`src/rtl/program_counter.sv`:
```
// Fetch-stage program counter: holds the PC and run state, steps by +1 or a
// signed relative branch offset, and counts retired instructions (saturating).
module program_counter #(
  parameter int PC_WIDTH    = 10,
  parameter int COUNT_WIDTH = 16
) (
  input  logic                   clk,
  input  logic                   reset,
  input  logic                   start,
  input  logic                   stall,
  input  logic                   halt,
  input  logic                   branch_en,
  input  logic                   branch_taken,
  input  logic [7:0]             offset,
  output logic [PC_WIDTH-1:0]    pc,
  output logic                   running,
  output logic                   done,
  output logic [COUNT_WIDTH-1:0] retired
);

  typedef enum logic [1:0] {
    IDLE = 2'd0,
    RUN  = 2'd1,
    DONE = 2'd2
  } state_t;

  localparam logic [COUNT_WIDTH-1:0] COUNT_MAX = {COUNT_WIDTH{1'b1}};

  state_t state;

  // Sign-extend the 8-bit table offset to the PC width; the add then wraps modulo 2**PC_WIDTH.
  function automatic logic [PC_WIDTH-1:0] sext_offset(input logic [7:0] off);
    return PC_WIDTH'($signed(off));
  endfunction

  function automatic logic [COUNT_WIDTH-1:0] sat_inc(input logic [COUNT_WIDTH-1:0] cnt);
    return (cnt == COUNT_MAX) ? cnt : cnt + COUNT_WIDTH'(1);
  endfunction

  // State, PC, retired counter and status flags, all registered.
  always_ff @(posedge clk) begin
    if (reset) begin
      state   <= IDLE;
      pc      <= {PC_WIDTH{1'b0}};
      retired <= {COUNT_WIDTH{1'b0}};
      running <= 1'b0;
      done    <= 1'b0;
    end else begin
      case (state)
        IDLE, DONE: begin
          if (start) begin
            state   <= RUN;
            pc      <= {PC_WIDTH{1'b0}};
            retired <= {COUNT_WIDTH{1'b0}};
            running <= 1'b1;
            done    <= 1'b0;
          end else begin
            state   <= state;
            pc      <= pc;
            retired <= retired;
            running <= 1'b0;
            done    <= (state == DONE);
          end
        end
        RUN: begin
          if (stall) begin
            state   <= RUN;
            pc      <= pc;
            retired <= retired;
            running <= 1'b1;
            done    <= 1'b0;
          end else if (halt) begin
            // PC stays on the halt instruction so the host can see where it stopped.
            state   <= DONE;
            pc      <= pc;
            retired <= sat_inc(retired);
            running <= 1'b0;
            done    <= 1'b1;
          end else if (branch_en && branch_taken) begin
            state   <= RUN;
            pc      <= pc + sext_offset(offset);
            retired <= sat_inc(retired);
            running <= 1'b1;
            done    <= 1'b0;
          end else begin
            state   <= RUN;
            pc      <= pc + PC_WIDTH'(1);
            retired <= sat_inc(retired);
            running <= 1'b1;
            done    <= 1'b0;
          end
        end
        default: begin
          state   <= IDLE;
          pc      <= {PC_WIDTH{1'b0}};
          retired <= {COUNT_WIDTH{1'b0}};
          running <= 1'b0;
          done    <= 1'b0;
        end
      endcase
    end
  end

endmodule

```
`config.mk`:
```
export PLATFORM = asap7
export DESIGN_NAME = program_counter
export DESIGN_NICKNAME = d
export VERILOG_FILES = /design/src/rtl/program_counter.sv
export SDC_FILE = /design/constraint.sdc
export NUM_CORES = 1
export LEC_CHECK = 0
export ABC_AREA = 1
export BUFFER_PORTS_ARGS = -buffer_cell BUFx2_ASAP7_75t_R
export CAP_MARGIN = 20
export CORE_MARGIN = 1.5
export CORE_UTILIZATION = 40
export CORNER = BC
export CTS_CLUSTER_SIZE = 25
export DETAILED_ROUTE_END_ITERATION = 8
export RECOVER_POWER = 100
export SYNTH_ARGS = -nofsm -noshare
export SYNTH_HDL_FRONTEND = slang
export SYNTH_SLANG_ARGS = --single-unit
```
`constraint.sdc`:
```
# times in ps, capacitances in fF
create_clock -name clk -period 220 [get_ports clk]
set_input_delay 22 -clock clk [delete_from_list [all_inputs] [get_ports clk]]
set_output_delay 22 -clock clk [all_outputs]
set_load 2 [all_outputs]
```
==> results of run 1 <==
[placed cells by master (no fill, tap or decap), types with 4 or more instances in the layout]
cell / netlist / routed
DFFHQNx1: 30 / 27
BUFx3: 0 / 14
BUFx2: 4 / 54
AND3x1: 11 / 11
AOI21x1: 35 / 35
AO21x1: 8 / 8
NAND2x2: 4 / 4
OA21x2: 16 / 16
NOR2x1: 27 / 28
NAND3x2: 7 / 7
INVx1: 57 / 62
XOR2x2: 4 / 4
AND2x2: 9 / 8
NOR3x1: 7 / 7
OAI21x1: 29 / 29
NAND2x1: 23 / 23
NAND3x1: 10 / 10
[final cells by class]
| cell class | count | area [sq um] |
|---|---|---|
| well taps | 70 | 2.04 |
| repair buffers | 63 | 4.94 |
| flip-flops and latches | 30 | 8.79 |
| clock buffers | 7 | 0.510 |
| inverters | 66 | 3.13 |
| fillers | 533 | 47.6 |
| multi-input cells | 208 | 24.3 |
[routing by layer]
layer  vias to the layer above  global-route usage [%]  wire, um
M7                           -                       0         0
M3                         116                    11.5       344
M4                          25                    1.91        63
M6                           0                       0         0
M5                           0                    1.66        21
M1                        1122                       -         -
M2                        1365                    11.7       258
[registers in the layout, summed over array words and instances, names as in the netlist]
name and cells:
done 1, pc 10, retired 16, running 1
state 2
[worst max path at each step]
stage | startpoint | slack [ps] | to
floorplan | retired[0] | -3 | retired[10]
global placement | retired[2] | 4 | retired[13]
detailed placement | branch_taken | 4 | pc[5]
CTS | retired[2] | 2 | retired[11]
global route | pc[0] | 0.3 | pc[8]
finish | retired[0] | 7 | retired[14]
[power by group]
group	leakage, nW	switching (mW)	internal (mW)
Sequential	5.06	0.00373	0.210
Combinational	21.8	0.0782	0.0439
Clock	0.304	0.0705	0.0422
[cell families (layout without fill, tap and decap cells)]
group	after synthesis	in the layout	share of synthesized area, %
AND/OR/NAND/NOR	106	106	33.4
AO/OA/AOI/OAI	96	96	28.9
buffers and inverters	74	136	11.7
flip-flops	30	30	23.3
XOR/XNOR	4	4	1.71
adder cells (fa/ha/maj)	2	2	0.895
[critical path: stages, from the launching register on]
cell	delay [ps]
DFFHQNx2	49
NOR2x1	19
NAND2x2	14
NOR2x2	14
NAND3x2	16
NOR3x2	16
NAND3x2	15
OAI21x1	15
BUFx3	25
AOI21x1	13
NOR3x1	10
[repair_timing]
item,4_1_cts,5_1_grt
setup buffers,0,2
resized for setup,0,2
setup endpoints to repair,0,13
[through the flow]
| stage | setup WS [ps] | utilization (%) |
|---|---|---|
| after floorplan | -3.39 | - |
| after global placement | 3.59 | 47.4 |
| after detailed placement | 3.60 | 47.4 |
| after CTS | 2.09 | 47.9 |
| after global routing | 0.279 | 47.9 |
| final | 6.67 | 47.9 |
==> out/qor.csv, run 1 <==
metric,value,unit
crit_required,254,ps
cts-buffers-inserted,5,
rrSetupSlack,7,ps
fin_area,43.8,sq um
synth_top_area_share,23.3,%
fin_crit_sh,97.0,%
drv_cap,0,
max_freq,4690,MHz
holdPathStages,2,
fin_setup_tns,0,ps
grt_use_total,5.52,%
syn_to_final_growth,16.8,%
rsz0062_at_grt,no,
design.core.area,91.3,sq um
r2r_cells,10,
dieArea,161,sq um
synth.cells.most_frequent,"INVx1, AOI21x1, DFFHQNx1",
ioPinCount,43,
synth_seq_area_share,23.3,%
yosysTopAreaCell,DFFHQNx1,
status,finished clean,
drv_slew,0,
synth_warnings,1,
end_kind,flip-flop,
grt_pass1_wl,1190,um
place_area,43.3,sq um
drc,0,
yosysMostFrequentCell,INVx1,
synth.avg_cell_area,0.120,sq um
async_flop_share,0,%
leakagePower,27.2,nW
die_h,12.7,um
ys.flop_type,DFFHQNx1,
first_pass_iters,3,
cts-hold-fix-buffers,0,
arrival,247,ps
clk_latency,37,ps
powerDensity,10300,nW/um^2
r2r_end,retired[14],
nets,390,
hp-class,in -> reg,
syn_nets,328,
netlist_instances,312,
critPathMaxFanout,7,
hold_path_startpoint,reset,
detail-route-antenna-nets,0,
num_rows,35,
grt_max_degree,16,
place_inst,435,
cts_tree,done,
final_cells,444,
finalSetupViolCount,0,
cts.clk_slew.worst_paths,22,ps
drive_gt1_share,33.7,%
ys_top_cells_by_area,"DFFHQNx1, AOI21x1, OAI21x1, INVx1, NOR2x1",
num_vias,2628,
hold_end,pc[6],
cts.sinks,30,
hold_slack,8.38,ps
maxSlewHeadroom,78.3,%
yosysUniqueCellTypes,33,
grt_pass1_vias,2609,
hold_viol_final,0,
critPathLaunchType,flip-flop,
io_buffers,42,
finalPower,0.449,mW
finalWirelength,688,um
dp_hpwl,570,um
timing.final.crit_period,213,ps
cts_root_buffer,BUFx2,
syn-cell-area,37.5,sq um
dieWidth,12.7,um
clock_path_buffers,2,
diodes,0,
wire_per_inst,1.55,um
initial_core_util,41.0,%
ctsHtreeMaxLevel,2,
overflow,0,
timing.rr.start,retired[0],
finClkSkew,3.44,ps
ys_ff_latch,30,
worst_slew_pin_slew,69.4,ps
globalplace.congestion,0.530,
via_per_inst,5.92,
drtIter0Drc,31,
peakVddDrop,3.05,mV
worst-setup-path-type,reg -> reg,
No activity file was read; power rests on OpenSTA's default activity.
==> run 2, diff against run 1 <==
--- a/config.mk
+++ b/config.mk
@@ -5,10 +5,9 @@
 export SDC_FILE = /design/constraint.sdc
 export NUM_CORES = 1
 export LEC_CHECK = 0
-export ABC_AREA = 1
 export BUFFER_PORTS_ARGS = -buffer_cell BUFx2_ASAP7_75t_R
 export CAP_MARGIN = 20
-export CORE_MARGIN = 1.5
+export CORE_MARGIN = 2
 export CORE_UTILIZATION = 40
 export CORNER = BC
 export CTS_CLUSTER_SIZE = 25
==> constraint.sdc (replaced) <==
# times in ps, capacitances in fF
create_clock -name clk -period 190 [get_ports clk]
set_input_delay 19 -clock clk [delete_from_list [all_inputs] [get_ports clk]]
set_output_delay 19 -clock clk [all_outputs]
set_load 2 [all_outputs]
==> run 2 against run 1 <==
  * The run now ends with negative setup slack unresolved
  * Via count is 7.3% higher
  * Final cell count up 0.45%
  * Non-clock buffer count is 50 higher
  * Hold slack worse by 0.079 ps
  * Register-to-register slack worse by 61 ps
==> out/qor.csv, run 2 <==
metric,value,unit,change
max_freq,4090,MHz,-13%
num_rows,32,,-8.6%
p_comb_share,21.7,%,-5.5 points
fin_crit_sh,129,%,+32 points
synth_warnings,1,,unchanged
syn-cell-area,31.8,sq um,-15%
grt_pass1_wl,1180,um,-1.3%
netlist_instances,270,,-13%
synth_top_area_share,27.5,%,+4.1 points
most-common-layout-cells,"BUFx2, BUFx3, INVx1",,
top_register,retired,,
final_cells,446,,+0.45%
syn_to_final_growth,35.7,%,
end_kind,flip-flop,,
nets,397,,+1.8%
overflow,0,,unchanged
fin_setup_tns,-815,ps,-815 ps
first_pass_iters,4,,+1
num_vias,2819,,+7.3%
finalWirelength,721,um,+4.8%
ioPinCount,43,,unchanged
worst_slew_pin_slew,77.5,ps,+8.11 ps
finClkSkew,2.75,ps,-0.693 ps
globalplace.congestion,0.571,,+7.8%
via_per_inst,6.32,,+6.8%
top_regs,"retired (16), pc (10), state (2)",,
yosysUniqueCellTypes,40,,+21%
fill_cells,464,,-13%
initial_core_util,41.6,%,+0.57 points
synth_seq_area_share,27.5,%,+4.1 points
synth.avg_cell_area,0.118,sq um,-1.8%
drtIter0Drc,42,,+35%
yosysTopAreaCell,DFFHQNx1,,
finalSetupViolCount,23,,+23
synth.cells.most_frequent,"INVx1, DFFHQNx1, NOR2x1",,
ys_top_cells_by_area,"DFFHQNx1, NOR2x1, INVx1, NAND2x1, OR3x1",,
internal-power,0.384,mW,+30%
multi_input_area,20.6,sq um,-15%
die_h,12.9,um,+1.9%
dieArea,167,sq um,+3.9%
critPathLaunchType,flip-flop,,
cts.sinks,30,,unchanged
ff_latch_area,8.75,sq um,-0.50%
fin_area,43.2,sq um,-1.3%
rsz0062_at_grt,yes,,
dpl_worst_slack,-76.8,ps,-80.4 ps
crit_required,220,ps,-33 ps
maxSlewHeadroom,75.8,%,-2.5 points
post-route-util,56.4,%,+8.5 points
cts-buffers-inserted,5,,unchanged
status,"finished, violations left",,
grt_pass1_vias,2651,,+1.6%
diodes,0,,unchanged
design.core.area,76.5,sq um,-16%
violations,negative setup slack,,
cts-hold-fix-buffers,0,,unchanged
cts_root_buffer,BUFx2,,
grt_use_total,5.31,%,-0.21 points
detail-route-antenna-nets,0,,unchanged
postLayoutSetupSlackWorst,-54.5,ps,-61.1 ps
critPathMaxFanout,3,,-4
dieWidth,12.9,um,+1.9%
seqPwrFrac,45.4,%,-2.2 points
io_buffers,42,,unchanged
hp-class,in -> reg,,
ys_ff_latch,30,,unchanged
clock_power_share,33.0,%,+7.9 points
timing.final.crit_period,244,ps,+31.1 ps
place_inst,429,,-1.4%
netSwitchingPower,0.151,mW,-1.2%
wire_per_inst,1.62,um,+4.3%
worst-setup-path-type,reg -> reg,,
clk_latency,37,ps,about the same
grt_max_degree,21,,+5
leakagePower,31.4,nW,+16%
powerDensity,12400,nW/um^2,+21%
hold_viol_final,0,,unchanged
drv_cap,0,,unchanged
syn_nets,286,,-13%
largest_reg_flops,16,,unchanged
yosysMostFrequentCell,INVx1,,
clock_path_buffers,2,,unchanged
ys.flop_type,DFFHQNx1,,
dp_hpwl,578,um,+1.5%
ctsHtreeMaxLevel,2,,unchanged
switching_share,28.2,%,-5.8 points
arrival,275,ps,+28 ps
drv_slew,0,,unchanged
async_flop_share,0,%,unchanged
drive_gt1_share,47.9,%,+14 points
final_common_cell,BUFx2,,
cts_tree,done,,
cts.clk_slew.worst_paths,22,ps,about the same
drc,0,,unchanged
peakVddDrop,3.68,mV,+21%
place_area,41.8,sq um,-3.4%
## run 2: stage by stage
| step | hold slack [ps] | total power, mW |
|---|---|---|
| 2_1_floorplan | 33.6 | 0.334 |
| 3_3_place_gp | 45.3 | 0.366 |
| 3_5_place_dp | 46.4 | 0.367 |
| 4_1_cts | 7.84 | 0.536 |
| 5_1_grt | 7.86 | 0.550 |
| 6_report | 8.30 | 0.535 |
## run 2: cell families (layout without fill, tap and decap cells)
group                    count (synthesis)  after routing  share of synthesized area [%]
AND/OR/NAND/NOR                        110            110                           32.4
AO/OA/AOI/OAI                           74             74                           28.1
buffers and inverters                   48            160                           7.83
flip-flops                              30             30                           27.5
XOR/XNOR                                 7              7                           3.53
adder cells (fa/ha/maj)                  1              1                          0.641
## run 2: timing repair
action | in CTS | in global routing
setup buffers | 4 | 5
gates resized for setup | 1 | 4
pin swaps | 11 | 21
gates cloned | 0 | 0
setup endpoints to repair | 23 | 23
## run 2: area by class of cell
| cell class | count | share of cell area [%] |
|---|---|---|
| well taps | 64 | 4.32 |
| repair buffers | 113 | 21.6 |
| clock buffers | 8 | 1.82 |
| multi-input cells | 192 | 47.8 |
| flip-flops and latches | 30 | 20.3 |
| inverters | 39 | 4.19 |
## run 2: power groups by stage
stage / logic, mW / registers [mW] / clock network (mW)
6_report: 0.116 / 0.243 / 0.176
5_1_grt: 0.121 / 0.243 / 0.186
4_1_cts: 0.116 / 0.243 / 0.178
3_5_place_dp: 0.114 / 0.252 / 0
3_3_place_gp: 0.114 / 0.252 / 0
2_1_floorplan: 0.0804 / 0.253 / 0
## run 2: path summary, 6_finish.rpt
kind,start,to,slack [ps],depth (start not counted)
max,pc[0],pc[6],-54,10
min,start,state[0],8,3
max reg2reg,pc[0],pc[6],-54,10
min reg2reg,pc[2],pc[2],47,2
## run 2: metal layers
layer | vias to the layer above | GRT usage (%) | wire [um]
M5 | 0 | 1.54 | 26
M6 | 0 | 0 | 0
M2 | 1485 | 11.9 | 298
M3 | 139 | 10.5 | 339
M7 | - | 0 | 0
M1 | 1162 | - | -
M4 | 33 | 1.89 | 57
## run 2: worst max-delay path, cell delays in order, from the launching register on
cell and delay (ps):
DFFHQNx1 40, OR2x2 21, FAx1 25, AO31x2 26, AO221x1 20, AO33x2 28, AO21x1 16, XNOR2x2 27
NOR2x1 7, OR3x1 11, AND3x1 17
==> run 3, diff against run 2 <==
--- a/config.mk
+++ b/config.mk
@@ -5,13 +5,13 @@
 export SDC_FILE = /design/constraint.sdc
 export NUM_CORES = 1
 export LEC_CHECK = 0
-export BUFFER_PORTS_ARGS = -buffer_cell BUFx2_ASAP7_75t_R
 export CAP_MARGIN = 20
 export CORE_MARGIN = 2
 export CORE_UTILIZATION = 40
 export CORNER = BC
 export CTS_CLUSTER_SIZE = 25
 export DETAILED_ROUTE_END_ITERATION = 8
+export DONT_BUFFER_PORTS = 1
 export RECOVER_POWER = 100
 export SYNTH_ARGS = -nofsm -noshare
 export SYNTH_HDL_FRONTEND = slang
==> run 3 against run 2 <==
  * Die area unchanged
  * Critical endpoint unchanged
  * Total power decreased by 11%
  * Non-clock buffer count fell by 36
  * Clock-buffer cell count is 2 lower
  * The flow finishes with violations (negative hold slack, negative setup slack)
==> out/qor.csv, run 3 (synthesis results as in run 2) <==
metric,value,unit,change
status,"finished, violations left",,
violations,"negative hold slack, negative setup slack",,
critical-path-max-stage-delay,40,ps,about the same
postLayoutSetupSlackWorst,-53.5,ps,+0.934 ps
wl_m4,76,um,+33%
finalPower,0.477,mW,-11%
first_pass_iters,4,,unchanged
peakVddDrop,2.70,mV,-27%
hold_slack,-24.5,ps,-32.8 ps
die_h,12.9,um,unchanged
dp_hpwl,575,um,-0.62%
fill_cells,436,,-6.0%
worst_slew_pin_slew,75.4,ps,-2.08 ps
via_per_inst,6.51,,+3.1%
grt_pass1_vias,2470,,-6.8%
wire_per_inst,1.75,um,+8.0%
cp_num_buf_inv,0,,unchanged
detail-route-antenna-nets,0,,unchanged
ctsHtreeMaxLevel,2,,unchanged
overflow,0,,unchanged
drc,0,,unchanged
max_freq,4110,MHz,+0.38%
fin_area,40.2,sq um,-6.9%
num_rows,32,,unchanged
nets,361,,-9.1%
top_regs,"retired (16), pc (10), state (2)",,
hold_viol_final,14,,+14
leakagePower,28.8,nW,-8.3%
num_vias,2664,,-5.5%
clock_path_buffers,2,,unchanged
critPathLaunchType,flip-flop,,
drtIter0Drc,68,,+62%
maxSlewHeadroom,76.4,%,+0.65 points
slowest_stage,DFFHQNx1,,
rsz0062_at_grt,yes,,
grt_use_total,5.33,%,+0.016 points
syn_to_final_growth,26.3,%,
dr_wl_m3,327,um,-3.5%
ioPinCount,43,,unchanged
crit_family,compound AO/OA/AOI/OAI gates,,
dieWidth,12.9,um,unchanged
cts.clk_slew.worst_paths,23,ps,about the same
wl_m2,279,um,-6.4%
post-route-util,52.6,%,-3.9 points
diodes,0,,unchanged
place_inst,386,,-10%
clk_latency,37,ps,about the same
grt_pass1_wl,1160,um,-1.5%
finalSetupViolCount,23,,unchanged
largest_reg_flops,16,,unchanged
final_cells,409,,-8.3%
cts.sinks,30,,unchanged
cts_tree,done,,
rrSetupSlack,-54,ps,about the same
top_register,retired,,
initial_core_util,41.6,%,unchanged
most-common-layout-cells,"BUFx3, INVx1, BUFx2, DFFHQNx1, NOR2x1",,
cts-hold-fix-buffers,10,,+10
cts_root_buffer,BUFx2,,
globalplace.congestion,0.577,,+0.93%
timing.final.crit_period,244,ps,-0.934 ps
critPathMaxFanout,3,,unchanged
cts-buffers-inserted,5,,unchanged
hp-class,in -> reg,,
io_buffers,0,,-100%
dieArea,167,sq um,unchanged
end_kind,flip-flop,,
grt_max_degree,22,,+4.8%
arrival,274,ps,about the same
fin_crit_sh,128,%,-0.49 points
design.core.area,76.5,sq um,unchanged
place_area,38.5,sq um,-7.8%
drive_gt1_share,42.0,%,-5.9 points
finalWirelength,714,um,-0.97%
final_common_cell,BUFx3,,
powerDensity,11900,nW/um^2,-4.3%
finClkSkew,3.07,ps,+0.326 ps
crit_required,220,ps,about the same
drv_cap,0,,unchanged
drv_slew,0,,unchanged
worstPathCellList,OR2x2 > FAx1 > AO31x2 > AO221x1 > AO33x2 > AO21x1 > XNOR2x2 > NOR2x1 > OR3x1 > AND3x1,,
worst-setup-path-type,reg -> reg,,
-- run 3: cell count changes in the layout (fill, tap and decap cells not counted), sizes merged --
cell	before	now
INV	39	40
BUF	121	83
-- run 3: report_power, final --
part	leakage, nW	internal, mW	switching [mW]
Clock	0.353	0.0510	0.0864
Combinational	23.5	0.0463	0.0503
Sequential	4.94	0.241	0.00191
-- run 3: final cells by class --
class	count	area, sq um	share of cell area, %
Multi-Input combinational cell	192	20.6	51.3
Sequential cell	30	8.75	21.8
Timing Repair Buffer	77	6.60	16.4
Tap cell	64	1.87	4.64
Inverter	39	1.79	4.46
Clock buffer	6	0.481	1.20
Clock inverter	1	0.0729	0.181
-- run 3: repair_timing --
action / 4_1_cts / 5_1_grt
hold endpoints to repair: 20 / 14
gates resized for setup: 4 / 1
pin swaps: 23 / 9
setup buffers: 3 / 4
endpoints found under the setup margin: 23 / 24
-- run 3: worst paths after layout --
kind,end,from,depth (start not counted)
max reg2reg,pc[6],pc[0],10
min reg2reg,retired[15],retired[15],2
max,pc[6],pc[0],10
min,retired[5],reset,1
-- run 3: stage by stage --
stage               setup slack (ps)  TNS [ps]
global route                   -60.7      -953
finish                         -53.5      -807
floorplan                      -71.4     -1053
CTS                            -55.0      -886
detailed placement             -61.9     -1002
global placement               -59.1      -975
-- run 3: routing by layer --
metal | GRT usage, % | share of wire, % | up-vias
M7 | 0 | 0 | -
M6 | 0 | 0 | 0
M5 | 1.67 | 4.2 | 0
M4 | 2.44 | 11 | 36
M3 | 10.1 | 46 | 155
M2 | 11.7 | 39 | 1383
M1 | - | - | 1090
